The PDK used here is ASAP7 with modified .lib files: the timing, capacitance and power values were changed, while the .lef, .gds and wire RC files are unchanged. All results below are for the modified .lib, and differ from what the original PDK gives.

**config.mk**
```make
export PLATFORM = asap7
export DESIGN_NAME = halo_partials_receiver_flat
export DESIGN_NICKNAME = d
export VERILOG_FILES = /design/src/rtl/halo_partials_receiver_if.sv /design/src/rtl/halo_partials_receiver.sv /design/src/flat_wrapper.sv
export SDC_FILE = /design/constraint.sdc
export NUM_CORES = 1
export LEC_CHECK = 0
export ABC_AREA = 1
export BUFFER_PORTS_ARGS = -buffer_cell BUFx2_ASAP7_75t_R
export CAP_MARGIN = 20
export CORE_MARGIN = 3
export CORE_UTILIZATION = 35
export CORNER = WC
export DETAILED_ROUTE_END_ITERATION = 6
export PLACE_DENSITY_LB_ADDON = 0.12
export SYNTH_ARGS = -nofsm -noshare
export SYNTH_HDL_FRONTEND = slang
export SYNTH_SLANG_ARGS = --single-unit
export WC_NLDM_LIB_FILES = /design/modified/asap7sc7p5t_AO_RVT_SS_nldm_211120.lib /design/modified/asap7sc7p5t_INVBUF_RVT_SS_nldm_220122.lib /design/modified/asap7sc7p5t_OA_RVT_SS_nldm_211120.lib /design/modified/asap7sc7p5t_SIMPLE_RVT_SS_nldm_211120.lib /design/modified/asap7sc7p5t_SEQ_RVT_SS_nldm_220123.lib
```
**constraint.sdc**
```tcl
# times in ps, capacitances in fF
create_clock -name clk -period 2430 [get_ports clk]
set_input_delay 121.5 -clock clk [delete_from_list [all_inputs] [get_ports clk]]
set_output_delay 121.5 -clock clk [all_outputs]
set_load 2 [all_outputs]
```
**src/rtl/halo_partials_receiver_if.sv**
```systemverilog
// Bus bundle between the halo receiver, the eight neighbor senders and the banked output buffer.
// The slave view belongs to the receiver; the master view belongs to whoever drives neighbors and owns the buffer.
interface halo_partials_receiver_if #(
   parameter int BANK_COUNT = 32,
   parameter int TILE_SIZE  = 128
);
   localparam int RC_W = $clog2(TILE_SIZE);
   localparam int BK_W = $clog2(BANK_COUNT);

   logic [7:0][7:0]      neighbor_input_value;
   logic [7:0][RC_W-1:0] neighbor_input_row;
   logic [7:0][RC_W-1:0] neighbor_input_column;
   logic [7:0]           neighbor_input_write_enable;
   logic [7:0]           neighbor_exchange_done;
   logic [7:0]           neighbor_cts;

   logic [BK_W-1:0]      buffer_bank_read;
   logic [RC_W-1:0]      buffer_bank_entry;
   logic [7:0]           buffer_data_read;
   logic                 buffer_write_enable;
   logic [BK_W-1:0]      buffer_bank_write;
   logic [RC_W-1:0]      buffer_bank_entry_write;
   logic [7:0]           buffer_data_write;

   modport slave (
      input  neighbor_input_value, neighbor_input_row, neighbor_input_column,
      input  neighbor_input_write_enable, neighbor_exchange_done,
      output neighbor_cts,
      output buffer_bank_read, buffer_bank_entry,
      input  buffer_data_read,
      output buffer_write_enable, buffer_bank_write, buffer_bank_entry_write, buffer_data_write
   );

   modport master (
      output neighbor_input_value, neighbor_input_row, neighbor_input_column,
      output neighbor_input_write_enable, neighbor_exchange_done,
      input  neighbor_cts,
      input  buffer_bank_read, buffer_bank_entry,
      output buffer_data_read,
      input  buffer_write_enable, buffer_bank_write, buffer_bank_entry_write, buffer_data_write
   );
endinterface

```
**src/rtl/halo_partials_receiver.sv**
```systemverilog
// Queues neighbor halo partial sums per neighbor and read-modify-write accumulates them (saturating) into
// the banked output buffer, one per cycle: read in the pop cycle, write the next; done once all neighbors finish.
module halo_partials_receiver #(
   parameter int BANK_COUNT = 32,
   parameter int TILE_SIZE  = 128,
   parameter int FIFO_DEPTH = 2
) (
   input  logic                     clk,
   input  logic                     reset,
   input  logic [1:0]               bitwidth,
   input  logic                     exchange_start,
   halo_partials_receiver_if.slave  bus,
   output logic                     accumulate_done,
   output logic                     overflow_error
);
   localparam int RC_W  = $clog2(TILE_SIZE);
   localparam int BK_W  = $clog2(BANK_COUNT);
   localparam int PTR_W = (FIFO_DEPTH > 1) ? $clog2(FIFO_DEPTH) : 1;
   localparam int CNT_W = $clog2(FIFO_DEPTH + 1);

   typedef struct packed {
      logic [7:0]      value;
      logic [RC_W-1:0] row;
      logic [RC_W-1:0] col;
   } item_t;

   typedef enum logic [1:0] {IDLE, ACCUM, DRAIN, DONE} state_t;

   state_t           state_q, state_d;
   logic [7:0]       done_seen_q, done_seen_d;
   item_t            mem_q [8][FIFO_DEPTH];
   item_t            mem_d [8][FIFO_DEPTH];
   logic [PTR_W-1:0] rd_ptr_q [8];
   logic [PTR_W-1:0] rd_ptr_d [8];
   logic [PTR_W-1:0] wr_ptr_q [8];
   logic [PTR_W-1:0] wr_ptr_d [8];
   logic [CNT_W-1:0] cnt_q [8];
   logic [CNT_W-1:0] cnt_d [8];
   logic [2:0]       rr_ptr_q, rr_ptr_d;
   logic             s1_vld_q, s1_vld_d;
   logic [BK_W-1:0]  s1_bank_q, s1_bank_d;
   logic [RC_W-1:0]  s1_entry_q, s1_entry_d;
   logic [7:0]       s1_sum_q, s1_sum_d;
   logic             err_q, err_d;

   logic             win_vld;
   logic [2:0]       win_idx;
   item_t            head;
   logic [BK_W-1:0]  rd_bank;
   logic [RC_W-1:0]  rd_entry;
   logic [7:0]       operand;
   logic [7:0]       push_vec;
   logic [7:0]       pop_vec;
   logic [7:0]       cts;
   logic             active;
   logic             queues_empty;

   function automatic logic [BK_W-1:0] map_bank(input logic [RC_W-1:0] row, input logic [RC_W-1:0] col,
                                                input logic [1:0] bw);
      logic [31:0] ru, rs, sh;
      ru = 32'(row) >> bw;
      rs = 32'(row) & ((32'd1 << bw) - 32'd1);
      sh = (ru * 32'd3) % 32'(BANK_COUNT);
      return BK_W'((32'(col) + sh + rs * (32'(BANK_COUNT) >> bw)) % 32'(BANK_COUNT));
   endfunction

   function automatic logic [PTR_W-1:0] inc_ptr(input logic [PTR_W-1:0] p);
      return (p == PTR_W'(FIFO_DEPTH - 1)) ? '0 : p + PTR_W'(1);
   endfunction

   // Overflow shows up as the carry disagreeing with the sign bit.
   function automatic logic [7:0] sat_add(input logic [7:0] a, input logic [7:0] b);
      logic [8:0] s;
      s = {a[7], a} + {b[7], b};
      if (s[8] != s[7]) return s[8] ? 8'h80 : 8'h7f;
      return s[7:0];
   endfunction

   assign active = (state_q == ACCUM) || (state_q == DRAIN);

   always_comb begin
      state_d     = state_q;
      done_seen_d = done_seen_q;
      case (state_q)
         IDLE, DONE: begin
            if (exchange_start) begin
               state_d     = ACCUM;
               done_seen_d = '0;
            end
         end
         ACCUM: begin
            done_seen_d = done_seen_q | bus.neighbor_exchange_done;
            if (&done_seen_d) state_d = DRAIN;
         end
         DRAIN: begin
            if (queues_empty && !s1_vld_q && (push_vec == '0)) state_d = DONE;
         end
         default: state_d = IDLE;
      endcase
   end

   always_comb begin
      mem_d      = mem_q;
      rd_ptr_d   = rd_ptr_q;
      wr_ptr_d   = wr_ptr_q;
      cnt_d      = cnt_q;
      rr_ptr_d   = rr_ptr_q;
      err_d      = err_q;
      s1_vld_d   = 1'b0;
      s1_bank_d  = s1_bank_q;
      s1_entry_d = s1_entry_q;
      s1_sum_d   = s1_sum_q;
      win_vld    = 1'b0;
      win_idx    = '0;
      push_vec   = '0;
      pop_vec    = '0;
      cts        = '0;
      queues_empty = 1'b1;

      for (int i = 0; i < 8; i++) begin
         if (!win_vld && (cnt_q[3'(rr_ptr_q + 3'(i))] != '0)) begin
            win_vld = 1'b1;
            win_idx = 3'(rr_ptr_q + 3'(i));
         end
         if (cnt_q[i] != '0) queues_empty = 1'b0;
      end

      head     = mem_q[win_idx][rd_ptr_q[win_idx]];
      rd_bank  = map_bank(head.row, head.col, bitwidth);
      rd_entry = head.row >> bitwidth;
      // Back-to-back hits on one location must see the sum still waiting to be written.
      operand  = (s1_vld_q && (s1_bank_q == rd_bank) && (s1_entry_q == rd_entry)) ? s1_sum_q
                                                                                  : bus.buffer_data_read;
      if (win_vld) begin
         s1_vld_d   = 1'b1;
         s1_bank_d  = rd_bank;
         s1_entry_d = rd_entry;
         s1_sum_d   = sat_add(head.value, operand);
         rr_ptr_d   = win_idx + 3'd1;
         pop_vec[win_idx] = 1'b1;
      end

      for (int k = 0; k < 8; k++) begin
         if (bus.neighbor_input_write_enable[k]) begin
            if (active && (cnt_q[k] != CNT_W'(FIFO_DEPTH))) begin
               push_vec[k] = 1'b1;
               mem_d[k][wr_ptr_q[k]] = {bus.neighbor_input_value[k], bus.neighbor_input_row[k],
                                        bus.neighbor_input_column[k]};
               wr_ptr_d[k] = inc_ptr(wr_ptr_q[k]);
            end else begin
               err_d = 1'b1;
            end
         end
         if (pop_vec[k]) rd_ptr_d[k] = inc_ptr(rd_ptr_q[k]);
         cnt_d[k] = cnt_q[k] + CNT_W'(push_vec[k]) - CNT_W'(pop_vec[k]);
         // Senders launch one cycle after seeing cts, so leave room for a write already on the wire.
         cts[k] = (state_q == ACCUM) &&
                  (({1'b0, cnt_q[k]} + (CNT_W+1)'(bus.neighbor_input_write_enable[k])) <=
                   (CNT_W+1)'(FIFO_DEPTH - 2));
      end

      bus.neighbor_cts      = cts;
      bus.buffer_bank_read  = win_vld ? rd_bank : '0;
      bus.buffer_bank_entry = win_vld ? rd_entry : '0;
   end

   always_ff @(posedge clk) begin
      if (reset) begin
         state_q     <= IDLE;
         done_seen_q <= '0;
         rr_ptr_q    <= '0;
         s1_vld_q    <= 1'b0;
         s1_bank_q   <= '0;
         s1_entry_q  <= '0;
         s1_sum_q    <= '0;
         err_q       <= 1'b0;
         for (int k = 0; k < 8; k++) begin
            rd_ptr_q[k] <= '0;
            wr_ptr_q[k] <= '0;
            cnt_q[k]    <= '0;
            for (int d = 0; d < FIFO_DEPTH; d++) mem_q[k][d] <= '0;
         end
      end else begin
         state_q     <= state_d;
         done_seen_q <= done_seen_d;
         rr_ptr_q    <= rr_ptr_d;
         s1_vld_q    <= s1_vld_d;
         s1_bank_q   <= s1_bank_d;
         s1_entry_q  <= s1_entry_d;
         s1_sum_q    <= s1_sum_d;
         err_q       <= err_d;
         rd_ptr_q    <= rd_ptr_d;
         wr_ptr_q    <= wr_ptr_d;
         cnt_q       <= cnt_d;
         mem_q       <= mem_d;
      end
   end

   assign bus.buffer_write_enable     = s1_vld_q;
   assign bus.buffer_bank_write       = s1_bank_q;
   assign bus.buffer_bank_entry_write = s1_entry_q;
   assign bus.buffer_data_write       = s1_sum_q;
   assign accumulate_done             = (state_q == DONE);
   assign overflow_error              = err_q;
endmodule
```
**src/flat_wrapper.sv**
```systemverilog
// flat-port wrapper written by rule: the top's interface ports become plain ports
module halo_partials_receiver_flat 
#(
   parameter int BANK_COUNT = 32,
   parameter int TILE_SIZE  = 128,
   parameter int FIFO_DEPTH = 2
)
  (clk, reset, bitwidth, exchange_start, accumulate_done, overflow_error, bus_neighbor_input_value, bus_neighbor_input_row, bus_neighbor_input_column, bus_neighbor_input_write_enable, bus_neighbor_exchange_done, bus_neighbor_cts, bus_buffer_bank_read, bus_buffer_bank_entry, bus_buffer_data_read, bus_buffer_write_enable, bus_buffer_bank_write, bus_buffer_bank_entry_write, bus_buffer_data_write);
  halo_partials_receiver_if #(.BANK_COUNT(BANK_COUNT), .TILE_SIZE(TILE_SIZE)) bus_i ();
  input  logic clk;
  input  logic reset;
  input  logic [1:0] bitwidth;
  input  logic exchange_start;
  output logic accumulate_done;
  output logic overflow_error;
  input wire logic [$bits(bus_i.neighbor_input_value)-1:0] bus_neighbor_input_value;
  input wire logic [$bits(bus_i.neighbor_input_row)-1:0] bus_neighbor_input_row;
  input wire logic [$bits(bus_i.neighbor_input_column)-1:0] bus_neighbor_input_column;
  input wire logic [$bits(bus_i.neighbor_input_write_enable)-1:0] bus_neighbor_input_write_enable;
  input wire logic [$bits(bus_i.neighbor_exchange_done)-1:0] bus_neighbor_exchange_done;
  output wire logic [$bits(bus_i.neighbor_cts)-1:0] bus_neighbor_cts;
  output wire logic [$bits(bus_i.buffer_bank_read)-1:0] bus_buffer_bank_read;
  output wire logic [$bits(bus_i.buffer_bank_entry)-1:0] bus_buffer_bank_entry;
  input wire logic [$bits(bus_i.buffer_data_read)-1:0] bus_buffer_data_read;
  output wire logic [$bits(bus_i.buffer_write_enable)-1:0] bus_buffer_write_enable;
  output wire logic [$bits(bus_i.buffer_bank_write)-1:0] bus_buffer_bank_write;
  output wire logic [$bits(bus_i.buffer_bank_entry_write)-1:0] bus_buffer_bank_entry_write;
  output wire logic [$bits(bus_i.buffer_data_write)-1:0] bus_buffer_data_write;
  assign bus_i.neighbor_input_value = bus_neighbor_input_value;
  assign bus_i.neighbor_input_row = bus_neighbor_input_row;
  assign bus_i.neighbor_input_column = bus_neighbor_input_column;
  assign bus_i.neighbor_input_write_enable = bus_neighbor_input_write_enable;
  assign bus_i.neighbor_exchange_done = bus_neighbor_exchange_done;
  assign bus_neighbor_cts = bus_i.neighbor_cts;
  assign bus_buffer_bank_read = bus_i.buffer_bank_read;
  assign bus_buffer_bank_entry = bus_i.buffer_bank_entry;
  assign bus_i.buffer_data_read = bus_buffer_data_read;
  assign bus_buffer_write_enable = bus_i.buffer_write_enable;
  assign bus_buffer_bank_write = bus_i.buffer_bank_write;
  assign bus_buffer_bank_entry_write = bus_i.buffer_bank_entry_write;
  assign bus_buffer_data_write = bus_i.buffer_data_write;
  halo_partials_receiver #(.BANK_COUNT(BANK_COUNT), .TILE_SIZE(TILE_SIZE), .FIFO_DEPTH(FIFO_DEPTH)) u_core (.clk(clk), .reset(reset), .bitwidth(bitwidth), .exchange_start(exchange_start), .bus(bus_i), .accumulate_done(accumulate_done), .overflow_error(overflow_error));
endmodule
```
**asap7_excerpts/config.mk**
```make
# From asap7/config.mk (excerpt)
# The design's config.mk overrides what is set with ?=.
export DONT_USE_CELLS          = *x1p*_ASAP7* *xp*_ASAP7*
export DONT_USE_CELLS          += SDF* ICG*
export MIN_ROUTING_LAYER       ?= M2
export MIN_CLK_ROUTING_LAYER   ?= M4
export MAX_ROUTING_LAYER       ?= M7
```
**asap7_excerpts/tech.lef**
```lef
# From asap7/lef/asap7_tech_1x_201209.lef (excerpt)
LAYER M1
  TYPE ROUTING ;
  DIRECTION VERTICAL ;
  PITCH 0.036 ;
  WIDTH 0.018 ;
END M1
LAYER M2
  TYPE ROUTING ;
  DIRECTION HORIZONTAL ;
  WIDTH 0.018 ;
  PITCH 0.045 0.036 ;
END M2
LAYER M3
  TYPE ROUTING ;
  DIRECTION VERTICAL ;
  PITCH 0.036 ;
  WIDTH 0.018 ;
END M3
LAYER M4
  TYPE ROUTING ;
  DIRECTION HORIZONTAL ;
  PITCH 0.048 ;
  WIDTH 0.024 ;
END M4
LAYER M5
  TYPE ROUTING ;
  DIRECTION VERTICAL ;
  PITCH 0.048 ;
  WIDTH 0.024 ;
END M5
LAYER M6
  TYPE ROUTING ;
  DIRECTION HORIZONTAL ;
  PITCH 0.064 ;
  WIDTH 0.032 ;
END M6
LAYER M7
  TYPE ROUTING ;
  DIRECTION VERTICAL ;
  PITCH 0.064 ;
  WIDTH 0.032 ;
  TYPE ROUTING ;
  DIRECTION VERTICAL ;
END M7
# From asap7/lef/asap7sc7p5t_28_R_1x_220121a.lef (excerpt)
SITE asap7sc7p5t
  CLASS CORE ;
  SIZE 0.054 BY 0.270 ;
END asap7sc7p5t
```
**asap7_excerpts/setRC.tcl**
```tcl
# From asap7/setRC.tcl (excerpt)
# Resistance in kohm and capacitance in fF, per um of wire. Final timing uses extracted values instead.
set_layer_rc -layer M2 -resistance 4.62311E-02 -capacitance 1.84542E-01
set_layer_rc -layer M3 -resistance 3.63251E-02 -capacitance 1.53955E-01
set_layer_rc -layer M4 -resistance 2.03083E-02 -capacitance 1.89434E-01
set_layer_rc -layer M5 -resistance 1.93005E-02 -capacitance 1.71593E-01
set_layer_rc -layer M6 -resistance 1.18619E-02 -capacitance 1.76146E-01
set_layer_rc -layer M7 -resistance 1.25311E-02 -capacitance 1.47030E-01
set_wire_rc -signal -resistance 3.23151E-02 -capacitance 1.73323E-01
set_wire_rc -clock -resistance 5.13971E-02 -capacitance 1.44549E-01
```
**asap7_excerpts/modified/cells.lib**
```liberty
/* modified .lib (not the original values) */
/* An excerpt, not the whole library; the values are the modified ones that the flow read. Cells:
   for some kinds of gate, the type with the most instances after synthesis. Some cells of the worst
   setup path after synthesis are included. Some of that path's arcs have their delay table, with
   only the index points near the path's slews and loads. Of an arc's conditions, only those that
   set its delay on the path are kept. The other tables are samples, cut to their first index
   points. All files have the units and conditions of the first. Other cells, attributes and tables
   are omitted. */
/* /design/modified/asap7sc7p5t_AO_RVT_SS_nldm_211120.lib (modified) */
library (asap7sc7p5t_AO_RVT_SS_nldm_211120) {
  delay_model : table_lookup;
  capacitive_load_unit (1,ff);
  leakage_power_unit : "1pW";
  time_unit : "1ps";
  voltage_unit : "1V";
  input_threshold_pct_fall : 50;
  input_threshold_pct_rise : 50;
  nom_voltage : 0.63;
  output_threshold_pct_fall : 50;
  output_threshold_pct_rise : 50;
  slew_lower_threshold_pct_fall : 10;
  slew_lower_threshold_pct_rise : 10;
  slew_upper_threshold_pct_fall : 90;
  slew_upper_threshold_pct_rise : 90;
  lu_table_template (delay_template_7x7_x1) {
    variable_1 : input_net_transition;
    variable_2 : total_output_net_capacitance;
  }
  cell (AOI21x1_ASAP7_75t_R) {
    area : 0.11664;
    leakage_power () {
      value : 2098.17;
    }
    pin (Y) {
      direction : output;
      function : "(!A1 * !B) + (!A2 * !B)";
      timing () {
        related_pin : "A2";
        timing_sense : negative_unate;
        timing_type : combinational;
        cell_fall (delay_template_7x7_x1) {
          index_1 ("40, 80");
          index_2 ("0.72, 1.44, 2.88");
          values ( \
            "13.0477, 15.7787, 20.757", \
            "17.0946, 20.5993, 26.5807" \
          );
        }
      }
    }
    pin (A1) {
      direction : input;
      capacitance : 0.885327;
    }
    pin (A2) {
      direction : input;
      capacitance : 0.761403;
    }
    pin (B) {
      direction : input;
      capacitance : 0.917061;
    }
  }
}
/* /design/modified/asap7sc7p5t_INVBUF_RVT_SS_nldm_220122.lib (modified) */
library (asap7sc7p5t_INVBUF_RVT_SS_nldm_211120) {
  lu_table_template (delay_template_7x7_x1) {
    variable_1 : input_net_transition;
    variable_2 : total_output_net_capacitance;
  }
  power_lut_template (power_template_7x7_x1) {
    variable_1 : input_transition_time;
    variable_2 : total_output_net_capacitance;
  }
  cell (BUFx2_ASAP7_75t_R) {
    area : 0.0729;
    leakage_power () {
      value : 1678.45;
    }
    pin (Y) {
      direction : output;
      function : "A";
      internal_power () {
        related_pin : "A";
        rise_power (power_template_7x7_x1) {
          index_1 ("5, 10, 20");
          index_2 ("1.44, 2.88, 5.76");
          values ( \
            "0.0876378, 0.0916294, 0.0947533", \
            "0.0864262, 0.0902842, 0.0934413", \
            "0.0837606, 0.0870298, 0.0903629" \
          );
        }
      }
    }
    pin (A) {
      direction : input;
      capacitance : 0.35455;
    }
  }
  cell (BUFx6f_ASAP7_75t_R) {
    area : 0.1458;
    pin (Y) {
      direction : output;
      function : "A";
      timing () {
        related_pin : "A";
        timing_sense : positive_unate;
        timing_type : combinational;
        cell_fall (delay_template_7x7_x1) {
          index_1 ("20, 40");
          index_2 ("5.76, 11.52");
          values ( \
            "22.5347, 26.4867", \
            "27.3673, 31.2985" \
          );
        }
      }
    }
    pin (A) {
      direction : input;
      capacitance : 0.783468;
    }
  }
  cell (INVx1_ASAP7_75t_R) {
    area : 0.04374;
    leakage_power () {
      value : 487.939;
    }
    pin (Y) {
      direction : output;
      function : "!A";
      timing () {
        related_pin : "A";
        timing_sense : negative_unate;
        timing_type : combinational;
        cell_rise (delay_template_7x7_x1) {
          index_1 ("5, 10, 20");
          index_2 ("0.72, 1.44");
          values ( \
            "6.06098, 8.92021", \
            "7.14036, 10.0193", \
            "9.2781, 12.2176" \
          );
        }
      }
    }
    pin (A) {
      direction : input;
      capacitance : 0.480376;
    }
  }
}
/* /design/modified/asap7sc7p5t_OA_RVT_SS_nldm_211120.lib (modified) */
library (asap7sc7p5t_OA_RVT_SS_nldm_211120) {
  lu_table_template (delay_template_7x7_x1) {
    variable_1 : input_net_transition;
    variable_2 : total_output_net_capacitance;
  }
  cell (OA211x2_ASAP7_75t_R) {
    area : 0.11664;
    leakage_power () {
      value : 1593.75;
    }
    pin (Y) {
      direction : output;
      function : "(A1 * B * C) + (A2 * B * C)";
    }
    pin (A1) {
      direction : input;
      capacitance : 0.36654;
    }
    pin (A2) {
      direction : input;
      capacitance : 0.389936;
    }
    pin (B) {
      direction : input;
      capacitance : 0.295603;
    }
    pin (C) {
      direction : input;
      capacitance : 0.303876;
    }
  }
  cell (OAI21x1_ASAP7_75t_R) {
    area : 0.11664;
    pin (Y) {
      direction : output;
      function : "(!A1 * !A2) + (!B)";
      timing () {
        related_pin : "B";
        timing_sense : negative_unate;
        timing_type : combinational;
        when : "(!A1 * A2)";
        cell_fall (delay_template_7x7_x1) {
          index_1 ("5, 10, 20");
          index_2 ("1.44, 2.88");
          values ( \
            "8.37763, 12.0656", \
            "9.27065, 12.9331", \
            "11.1844, 14.821" \
          );
        }
      }
    }
    pin (A1) {
      direction : input;
      capacitance : 0.832874;
    }
    pin (A2) {
      direction : input;
      capacitance : 0.708237;
    }
    pin (B) {
      direction : input;
      capacitance : 0.945724;
    }
  }
}
/* /design/modified/asap7sc7p5t_SIMPLE_RVT_SS_nldm_211120.lib (modified) */
library (asap7sc7p5t_SIMPLE_RVT_SS_nldm_211120) {
  lu_table_template (delay_template_7x7_x1) {
    variable_1 : input_net_transition;
    variable_2 : total_output_net_capacitance;
  }
  power_lut_template (power_template_7x7_x1) {
    variable_1 : input_transition_time;
    variable_2 : total_output_net_capacitance;
  }
  cell (AND2x2_ASAP7_75t_R) {
    area : 0.08748;
    pin (Y) {
      direction : output;
      function : "(A * B)";
      timing () {
        related_pin : "B";
        timing_sense : positive_unate;
        timing_type : combinational;
        cell_fall (delay_template_7x7_x1) {
          index_1 ("10, 20, 40");
          index_2 ("1.44, 2.88, 5.76");
          values ( \
            "29.5307, 34.1399, 41.9408", \
            "33.0344, 37.6412, 45.4599", \
            "40.0916, 44.614, 52.3441" \
          );
        }
      }
    }
    pin (A) {
      direction : input;
      capacitance : 0.362472;
    }
    pin (B) {
      direction : input;
      capacitance : 0.397214;
    }
  }
  cell (AND3x1_ASAP7_75t_R) {
    area : 0.08748;
    leakage_power () {
      value : 1658.58;
    }
    pin (Y) {
      direction : output;
      function : "(A * B * C)";
    }
    pin (A) {
      direction : input;
      capacitance : 0.444421;
    }
    pin (B) {
      direction : input;
      capacitance : 0.414018;
    }
    pin (C) {
      direction : input;
      capacitance : 0.413378;
    }
  }
  cell (FAx1_ASAP7_75t_R) {
    area : 0.20412;
    leakage_power () {
      value : 2989.03;
    }
    pin (CON) {
      direction : output;
      function : "(!A * !B) + (!A * !CI) + (!B * !CI)";
    }
    pin (SN) {
      direction : output;
      function : "(A * B * !CI) + (A * !B * CI) + (!A * B * CI) + (!A * !B * !CI)";
      timing () {
        related_pin : "CI";
        timing_sense : non_unate;
        timing_type : combinational;
        cell_rise (delay_template_7x7_x1) {
          index_1 ("5, 10, 20");
          index_2 ("0.72, 1.44, 2.88");
          values ( \
            "41.8124, 58.372, 91.1863", \
            "42.9849, 59.6807, 92.6878", \
            "45.52, 62.178, 95.1952" \
          );
        }
      }
    }
    pin (A) {
      direction : input;
      capacitance : 1.54691;
    }
    pin (B) {
      direction : input;
      capacitance : 1.69259;
    }
    pin (CI) {
      direction : input;
      capacitance : 1.28441;
    }
  }
  cell (NAND2x1_ASAP7_75t_R) {
    area : 0.08748;
    leakage_power () {
      value : 560.945;
    }
    pin (Y) {
      direction : output;
      function : "(!A) + (!B)";
      timing () {
        related_pin : "A";
        timing_sense : negative_unate;
        timing_type : combinational;
        cell_fall (delay_template_7x7_x1) {
          index_1 ("20, 40");
          index_2 ("0.72, 1.44, 2.88");
          values ( \
            "8.66279, 10.6827, 14.4588", \
            "10.8125, 13.2334, 17.5285" \
          );
        }
      }
      internal_power () {
        related_pin : "B";
        rise_power (power_template_7x7_x1) {
          index_1 ("5, 10");
          index_2 ("0.72, 1.44");
          values ( \
            "0.106835, 0.110177", \
            "0.102448, 0.106632" \
          );
        }
      }
    }
    pin (A) {
      direction : input;
      capacitance : 0.832409;
    }
    pin (B) {
      direction : input;
      capacitance : 0.832;
    }
  }
  cell (NOR2x1_ASAP7_75t_R) {
    area : 0.08748;
    leakage_power () {
      value : 879.144;
    }
    pin (Y) {
      direction : output;
      function : "(!A * !B)";
      timing () {
        related_pin : "A";
        timing_sense : negative_unate;
        timing_type : combinational;
        cell_rise (delay_template_7x7_x1) {
          index_1 ("10, 20, 40");
          index_2 ("0.72, 1.44, 2.88, 5.76");
          values ( \
            "8.41147, 10.9412, 15.9289, 25.8303", \
            "9.93719, 12.4858, 17.5038, 27.4092", \
            "12.0397, 15.0706, 20.3427, 30.2762" \
          );
        }
      }
    }
    pin (A) {
      direction : input;
      capacitance : 0.987215;
    }
    pin (B) {
      direction : input;
      capacitance : 1.00344;
    }
  }
  cell (OR3x1_ASAP7_75t_R) {
    area : 0.08748;
    leakage_power () {
      value : 961.392;
    }
    pin (Y) {
      direction : output;
      function : "(A) + (B) + (C)";
      timing () {
        related_pin : "A";
        timing_sense : positive_unate;
        timing_type : combinational;
        cell_rise (delay_template_7x7_x1) {
          index_1 ("5, 10");
          index_2 ("0.72, 1.44");
          values ( \
            "13.8606, 17.3719", \
            "15.1171, 18.6458" \
          );
        }
      }
    }
    pin (A) {
      direction : input;
      capacitance : 0.505245;
    }
    pin (B) {
      direction : input;
      capacitance : 0.470031;
    }
    pin (C) {
      direction : input;
      capacitance : 0.47051;
    }
  }
  cell (XOR2x2_ASAP7_75t_R) {
    area : 0.16038;
    leakage_power () {
      value : 2896.55;
    }
    pin (Y) {
      direction : output;
      function : "(A * !B) + (!A * B)";
      timing () {
        related_pin : "A";
        timing_sense : positive_unate;
        timing_type : combinational;
        when : "!B";
        cell_rise (delay_template_7x7_x1) {
          index_1 ("5, 10");
          index_2 ("1.44, 2.88");
          values ( \
            "26.2412, 31.0915", \
            "27.3983, 32.2382" \
          );
        }
      }
    }
    pin (A) {
      direction : input;
      capacitance : 0.576133;
    }
    pin (B) {
      direction : input;
      capacitance : 0.612786;
    }
  }
}
/* /design/modified/asap7sc7p5t_SEQ_RVT_SS_nldm_220123.lib (modified) */
library (asap7sc7p5t_SEQ_RVT_SS_nldm_220123) {
  lu_table_template (delay_template_7x7) {
    variable_1 : input_net_transition;
    variable_2 : total_output_net_capacitance;
  }
  power_lut_template (passive_power_template_7x1) {
    variable_1 : input_transition_time;
  }
  cell (DFFHQNx1_ASAP7_75t_R) {
    area : 0.2916;
    leakage_power () {
      value : 3714.92;
    }
    pin (QN) {
      direction : output;
      function : "IQN";
      timing () {
        related_pin : "CLK";
        timing_sense : non_unate;
        timing_type : rising_edge;
        cell_fall (delay_template_7x7) {
          index_1 ("5, 10, 20");
          index_2 ("0.72, 1.44, 2.88");
          values ( \
            "69.6327, 78.024, 91.2327", \
            "71.4638, 79.8507, 93.0726", \
            "75.1188, 83.5057, 96.718" \
          );
        }
      }
    }
    pin (CLK) {
      direction : input;
      capacitance : 0.384109;
      internal_power () {
        when : "(!D * !QN)";
        fall_power (passive_power_template_7x1) {
          index_1 ("5, 10, 20");
          values ( \
            "0.257242, 0.256043, 0.253708" \
          );
        }
      }
    }
    pin (D) {
      direction : input;
      capacitance : 0.451264;
    }
    ff (IQN,IQNN) {
      clocked_on : "CLK";
      next_state : "!D";
    }
  }
}
```
# results with the modified .lib
==> Word level (Yosys, flattened, before mapping) <==
Cells that the tools add are included.
Widths: inputs -> output; s select.
{ "word_totals": {"regBits": 419, "ramBits": 0, "latch_bits": 0, "out_inout_bits": 43, "input_bits": 205, "mem_count": 0, "romBits": 0} }
{ "classes": {"n_mux": 147, "n_shift": 4, "reduce_logical": 76, "n_lt_le_gt_ge": 36, "n_mul": 2, "eq_ne": 17, "bitwise_logic": 20, "div": 0, "add_sub_neg": 52} }
{ "op_table": {"columns": ["op", "count"], "rows": [
  ["$bwmux 44", 8],
  ["$mux 22", 11],
  ["$demux 22 s1", 8],
  ["$bmux 44 s3", 1],
  ["$mux 44", 2],
  ["$mux 1", 70],
  ["$bmux 2 s3", 8],
  ["$mux 8", 6],
  ["$mux 2", 19],
  ["$ge 4x4->1 const B", 9],
  ["$logic_and 1x1->1", 36],
  ["$not 3->4", 9],
  ["$reduce_bool 2->1", 17],
  ["$and 7x32->32", 1],
  ["$mul 32x2->5 const B", 1],
  ["$mul 32x32->5", 1],
  ["$shl 1x2->32 const A", 1],
  ["$shr 6x2->32 const A", 1],
  ["$shr 7x2->32", 1],
  ["$sub 32x1->32 const B", 1],
  ["$add 2x1->3", 8],
  ["$le 3x1->1 const B", 8],
  ["$mux 3", 8],
  ["$ne 2x2->1 const B", 11],
  ["34 further kinds", 108]
]} }

==> Longest topological paths before layout <==
{ "depth": {"depth_word": 48, "depth_mapped": 54, "depth_no_buf": 52} }

==> Worst setup path before layout <==
OpenSTA, ideal clock, no wires.
{ "synth_timing": {"path_type": "register to register", "startpoint": "register u_core.rr_ptr_q[0]", "endpoint": "register u_core.s1_sum_q[0], in the netlist u_core.bus.buffer_data_write[0]", "synth_period_minus_slack_ps": 1106.2, "path_stages_with_launch": 46, "setup_slack_ps": 1323.8, "t_arrival_ps": 1077.2, "path_buffers": 9, "path_cell_list": "DFFHQNx1 BUFx6f INVx4 BUFx12f OAI21x1 AOI21x1 OAI21x1 NAND2x1 NOR2x1 NAND3x1 NOR3x1 NOR2x1 NAND2x1 NOR3x1 BUFx3 BUFx3 NAND2x1 BUFx2 [10 not listed] NAND3x1 OAI21x1 INVx2 AOI21x1 OAI21x1 NAND2x1 AOI21x1 OAI21x1 INVx1 NOR2x1 NAND2x1 INVx1 NAND3x1 AND2x2 FAx1 AO21x1 INVx1 AOI21x1"} }
{ "synth_between": {"elab_chain_cells": 48, "elab_cells_between_ends": 107, "cone_classes": "add/sub: 10; mul: 2; eq/ne: 3; shift: 2; mux: 55; bitwise: 11; reduce/logical: 24"} }
{ "synth_lines": {"columns": ["item", "line_no", "source"], "rows": [
  ["start, declared", "halo_partials_receiver.sv:39", "logic [2:0] rr_ptr_q, rr_ptr_d;"],
  ["start signal, assigned", "halo_partials_receiver.sv:186", "rr_ptr_q <= rr_ptr_d;"],
  ["branches (longest 48 deep; another with $add 3x1->3)", null, null],
  ["end signal, assigned", "halo_partials_receiver.sv:190", "s1_sum_q <= s1_sum_d;"],
  ["end, declared", "halo_partials_receiver.sv:43", "logic [7:0] s1_sum_q, s1_sum_d;"]
]} }
Several ways; the timed one is not identified. The select of a mux whose other input is x is not followed.
A chain may end at the register's enable or synchronous reset.

==> Worst setup path in the final report <==
Same ends and word-level chain as after synthesis.

==> Use of the excerpt's cells after synthesis <==
{ "synth_cell_usage": {"columns": ["cell_type", "count", "area_um2"], "rows": [
  ["BUFx2", 528, 38.491],
  ["NAND2x1", 436, 38.141],
  ["DFFHQNx1", 387, 112.849],
  ["INVx1", 333, 14.565],
  ["OA211x2", 290, 33.826],
  ["OAI21x1", 219, 25.544],
  ["NOR2x1", 210, 18.371],
  ["AOI21x1", 131, 15.280],
  ["OR3x1", 31, 2.712],
  ["XOR2x2", 24, 3.849],
  ["AND3x1", 17, 1.487],
  ["BUFx6f", 9, 1.312],
  ["AND2x2", 7, 0.612],
  ["FAx1", 3, 0.612],
  ["other types (29)", 516, 62.811],
  ["total", 3141, 370.463]
]} }

==> Cell delays on the worst setup path before layout <==
OpenSTA, ideal clock, no wires.
{ "synth_launch": {"path_type": "register to register", "launch_clock_arrival_ps": 0.0} }
{ "synth_arcs": {"columns": ["cell_type", "arc", "edge_in_out", "input_slew_ps", "load_cap_fF", "cell_delay_ps", "out_arrival_ps"], "rows": [
  ["DFFHQNx1", "CLK->QN", "rise->fall", 0.0, 0.78, 68.5, 68.5],
  ["BUFx6f", "A->Y", "fall->fall", 31.7, 7.65, 26.7, 95.2],
  ["INVx4", "A->Y", "fall->rise", 14.3, 7.75, 12.6, 107.8],
  ["BUFx12f", "A->Y", "rise->rise", 18.9, 9.86, 20.2, 128.0],
  ["OAI21x1", "B->Y", "rise->fall", 13.3, 1.77, 10.7, 138.7],
  ["AOI21x1", "A1->Y", "fall->rise", 14.8, 1.71, 16.4, 155.1],
  ["OAI21x1", "A2->Y", "rise->fall", 24.9, 1.23, 10.4, 165.5],
  ["NAND2x1", "A->Y", "fall->rise", 12.1, 5.15, 27.3, 192.9],
  ["NOR2x1", "A->Y", "rise->fall", 49.3, 1.97, 18.3, 211.1],
  ["NAND3x1", "A->Y", "fall->rise", 18.9, 2.01, 16.4, 227.5],
  ["NOR3x1", "A->Y", "rise->fall", 28.5, 0.99, 11.4, 238.9],
  ["NOR2x1", "A->Y", "fall->rise", 15.7, 0.83, 9.7, 248.6],
  ["[22 not listed]", null, null, null, null, null, null],
  ["AOI21x1", "A2->Y", "rise->fall", 77.0, 2.08, 22.9, 864.4],
  ["OAI21x1", "A1->Y", "fall->rise", 26.4, 3.14, 21.1, 885.5],
  ["INVx1", "A->Y", "rise->fall", 32.5, 0.99, 11.0, 896.5],
  ["NOR2x1", "A->Y", "fall->rise", 11.2, 4.29, 21.0, 917.5],
  ["NAND2x1", "A->Y", "rise->fall", 36.1, 0.48, 9.6, 927.1],
  ["INVx1", "A->Y", "fall->rise", 7.6, 1.05, 8.0, 935.1],
  ["NAND3x1", "B->Y", "rise->fall", 11.5, 2.62, 13.0, 948.0],
  ["AND2x2", "B->Y", "fall->fall", 20.2, 1.28, 32.6, 980.6],
  ["FAx1", "CI->SN", "fall->rise", 14.5, 0.45, 38.0, 1018.6],
  ["AO21x1", "A2->Y", "rise->rise", 38.9, 0.48, 22.9, 1041.5],
  ["INVx1", "A->Y", "rise->fall", 10.5, 6.20, 22.4, 1063.9],
  ["AOI21x1", "A1->Y", "fall->rise", 38.8, 0.45, 13.3, 1077.2]
]} }
{ "synth_path_end": {"t_arrival_ps": 1077.2, "t_required_ps": 2401.0, "setup_slack_ps": 1323.8} }

# results with the modified .lib
==> metrics.cfg <==
[status]
status = finished, final reports clean

[synth]
ys.warnings.count = 1
yosys.cell_count.top_type = BUFx2_ASAP7_75t_R
synth_top_cell_by_area = DFFHQNx1_ASAP7_75t_R
synth.yosys.seq_area_share = 0.305
top_area_cell_type_share_of_the_netlist_area = 0.305
unique_cell_type_count_in_the_yosys_netlist = 43
synth.area.top_cells = DFFHQNx1_ASAP7_75t_R (30%), BUFx2_ASAP7_75t_R (10%), NAND2x1_ASAP7_75t_R (10%)
synth.ff_latch_count = 387
synthTopCellsByCount = BUFx2_ASAP7_75t_R (528), NAND2x1_ASAP7_75t_R (436), DFFHQNx1_ASAP7_75t_R (387)
postSynthCellCount = 3141
async_flop_share = 0
syn-mean-instance-area_um2 = 0.118
dominantRegCellSynth = DFFHQNx1_ASAP7_75t_R
synth_area_um2 = 370
synth_nets = 3349

[detailed_routing]
dr_total_vias = 25100
wl_m4_um = 835
postRouteAntennaNets = 0
drt_pass1_iterations = 4
m2Wirelength_um = 4170
post_drt_wl_per_cell_um = 3.29
dr_wl_m3_um = 4990
detail_route.drc_violations = 0
detail_route.vias_per_cell = 7.83
drt_iter0_markers = 449
drt-total-wl_um = 10500
routed.top_layer = M5

[cells_and_area]
drive_gt1_frac = 0.303
syn2layout_area_growth_pct = 0.760
fillers = 5143
antennaDiodeCount = 0
layout.nets = 3085
instances_no_fill = 3199

[setup_path]
timing.reg2reg.worst_path_depth = 48
worstPathRequired_ps = 2512
worstReg2RegEnd = u_core.bus.buffer_data_write[0]
worst_path_most_repeated_cell = OAI21x1_ASAP7_75t_R
timing_worst_setup_path_type = reg -> reg
slowest_cell_on_the_critical_path = FAx1_ASAP7_75t_R
worst_r2r_start = u_core.rr_ptr_q[0]
worstSetupEndpointType = flip-flop
worst-endpoint-arrival_ps = 1484
critical_path.top_delay_family = simple AND/OR/NAND/NOR gates
worst-path-max-fanout = 51
timing.reg2reg.setup_slack_ps = 1028
cp_num_buf_inv = 12
crit_path_max_incr_delay_ps = 126
crit_path_start_kind = flip-flop

[clock_network]
cts-root-to-sink-buffers = 3
clock_sink_count = 387
clock_insertion_delay_at_the_later_pin_of_the_skew_report_ps = 93
postCtsSetupRepairBufs = 0
clock-root-buffer = BUFx8_ASAP7_75t_R
cts.reportedPaths.clkPinSlew_ps = 15
cts_repair_resize_count = 0
tritoncts = built
cts_max_level = 1
numCtsBuffers = 31
cts.hold.buffers_added = 0

[global_route]
grt_pass1_vias = 22900
grt_util_all_layers = 0.0814
global_route.overflow_total = 0
grt_start_max_net_pins = 214
grt_first_pass_wirelength_um = 14800

[placement]
place.detailed.instances = 3141
gpl.final_weighted_congestion = 0.576
port_buffers = 231
dp_hpwl_um = 7620

[min_path]
min_path_type = in -> reg
min_delay_worst_endpoint = u_core.mem_q[35]
whs_path_depth = 2
hold_path_origin = bus_neighbor_input_row[55]

[floorplanning]
die_w_um = 38.5
design.die.area_um2 = 1480
initial_utilization = 0.355
die-height_um = 38.5
ioPinCount = 248
floorplan.rows = 119
fp.coreArea_um2 = 1040

[sta]
clock-skew-final_ps = 11.6
final_min_period_over_clock_period = 0.577
slew_violations = 0
tightest_slew_ps = 276
maxClockFrequency_mhz = 713
timing.final.hold_violations = 0
timing.final.setup_violations = 0
timing.max_slew.rel_slack = 0.138
fin_crit_ps = 1402
hold_ws_ps = 52.8
grt_setup_unrepaired = false
setup_tns_ps = 0

[flow_run]
max_cap_viol_count = 0

-- sequential cells by signal (all words and copies together) (netlist names) --
signal                              count
u_core.mem_q                          320
u_core.cnt_q                           16
u_core.bus.buffer_data_write            8
u_core.done_seen_q                      8
u_core.rd_ptr_q                         8
u_core.wr_ptr_q                         8
u_core.bus.buffer_bank_entry_write      7
u_core.bus.buffer_bank_write            5
u_core.rr_ptr_q                         3
u_core.state_q                          2
u_core.bus.buffer_write_enable          1
u_core.overflow_error                   1
-- how the worst max path moves through the flow --
| stage | from | endpoint | cells past startpoint |
|---|---|---|---|
| 2_1_floorplan | u_core.rr_ptr_q[0] | u_core.bus.buffer_data_write[0] | 45 |
| 3_3_place_gp | u_core.rr_ptr_q[0] | u_core.bus.buffer_data_write[0] | 48 |
| 3_5_place_dp | u_core.rr_ptr_q[0] | u_core.bus.buffer_data_write[0] | 48 |
| 4_1_cts | u_core.rr_ptr_q[0] | u_core.bus.buffer_data_write[5] | 46 |
| 5_1_grt | u_core.rr_ptr_q[0] | u_core.bus.buffer_data_write[4] | 46 |
| 6_report | u_core.rr_ptr_q[0] | u_core.bus.buffer_data_write[0] | 48 |
-- cells in the final DEF (no fill, tap or decap), types with 4 or more instances in the layout --
cell	count
AND4x1_ASAP7_75t_R	9
NAND3x2_ASAP7_75t_R	5
OAI21x1_ASAP7_75t_R	219
INVx4_ASAP7_75t_R	4
AO21x1_ASAP7_75t_R	90
NAND2x1_ASAP7_75t_R	436
INVx2_ASAP7_75t_R	7
OAI22x1_ASAP7_75t_R	20
OA22x2_ASAP7_75t_R	34
OA21x2_ASAP7_75t_R	168
NAND3x1_ASAP7_75t_R	80
BUFx6f_ASAP7_75t_R	43
OA211x2_ASAP7_75t_R	290
DFFHQNx1_ASAP7_75t_R	386
AOI21x1_ASAP7_75t_R	131
BUFx2_ASAP7_75t_R	231
NOR3x1_ASAP7_75t_R	21
AOI22x1_ASAP7_75t_R	6
OR3x1_ASAP7_75t_R	31
AOI211x1_ASAP7_75t_R	5
NAND2x2_ASAP7_75t_R	7
AND2x2_ASAP7_75t_R	7
BUFx24_ASAP7_75t_R	6
INVx1_ASAP7_75t_R	332
AND3x1_ASAP7_75t_R	17
AO221x1_ASAP7_75t_R	12
BUFx16f_ASAP7_75t_R	29
AO32x1_ASAP7_75t_R	5
NOR2x1_ASAP7_75t_R	210
BUFx4_ASAP7_75t_R	5
XOR2x2_ASAP7_75t_R	24
-- through the flow --
step	utilization	setup slack, ps	instance area, um2
floorplan	-	1324	370
global placement	0.343	1057	358
detailed placement	0.343	1046	358
CTS	0.357	1040	373
global route	0.357	962	373
finish	0.357	1028	373
-- per-layer routing --
metal,vias to the layer above,track usage
M7,-,0
M6,0,0
M5,0,0.0264
M4,216,0.0250
M3,1086,0.165
M2,14200,0.180
M1,9553,-
-- logic make-up (layout without fill, tap and decap cells) --
kind of cell | Yosys count | in the layout | synth area share
AOI/OAI and AO/OA | 984 | 984 | 0.303
xor gates and xnor gates | 28 | 28 | 0.0122
adders and majority gates | 3 | 3 | 0.00165
buffers and inverters | 905 | 665 | 0.156
DFF | 387 | 387 | 0.305
and+or+nand+nor | 834 | 834 | 0.223
-- final cells by class --
| class | instances | area [um2] | share of cell area |
|---|---|---|---|
| clock inverter | 6 | 0.539 | 0.00145 |
| sequential | 387 | 113 | 0.302 |
| clock buffer | 51 | 14.0 | 0.0374 |
| multi-input combinational | 1849 | 200 | 0.536 |
| timing repair buffer | 266 | 22.1 | 0.0593 |
| inverter | 342 | 15.2 | 0.0407 |
| tap | 298 | 8.69 | 0.0233 |
Power is left out: the tool's default activity adds up to more than one toggle a clock period on the data nets, which glitch-free logic cannot reach.
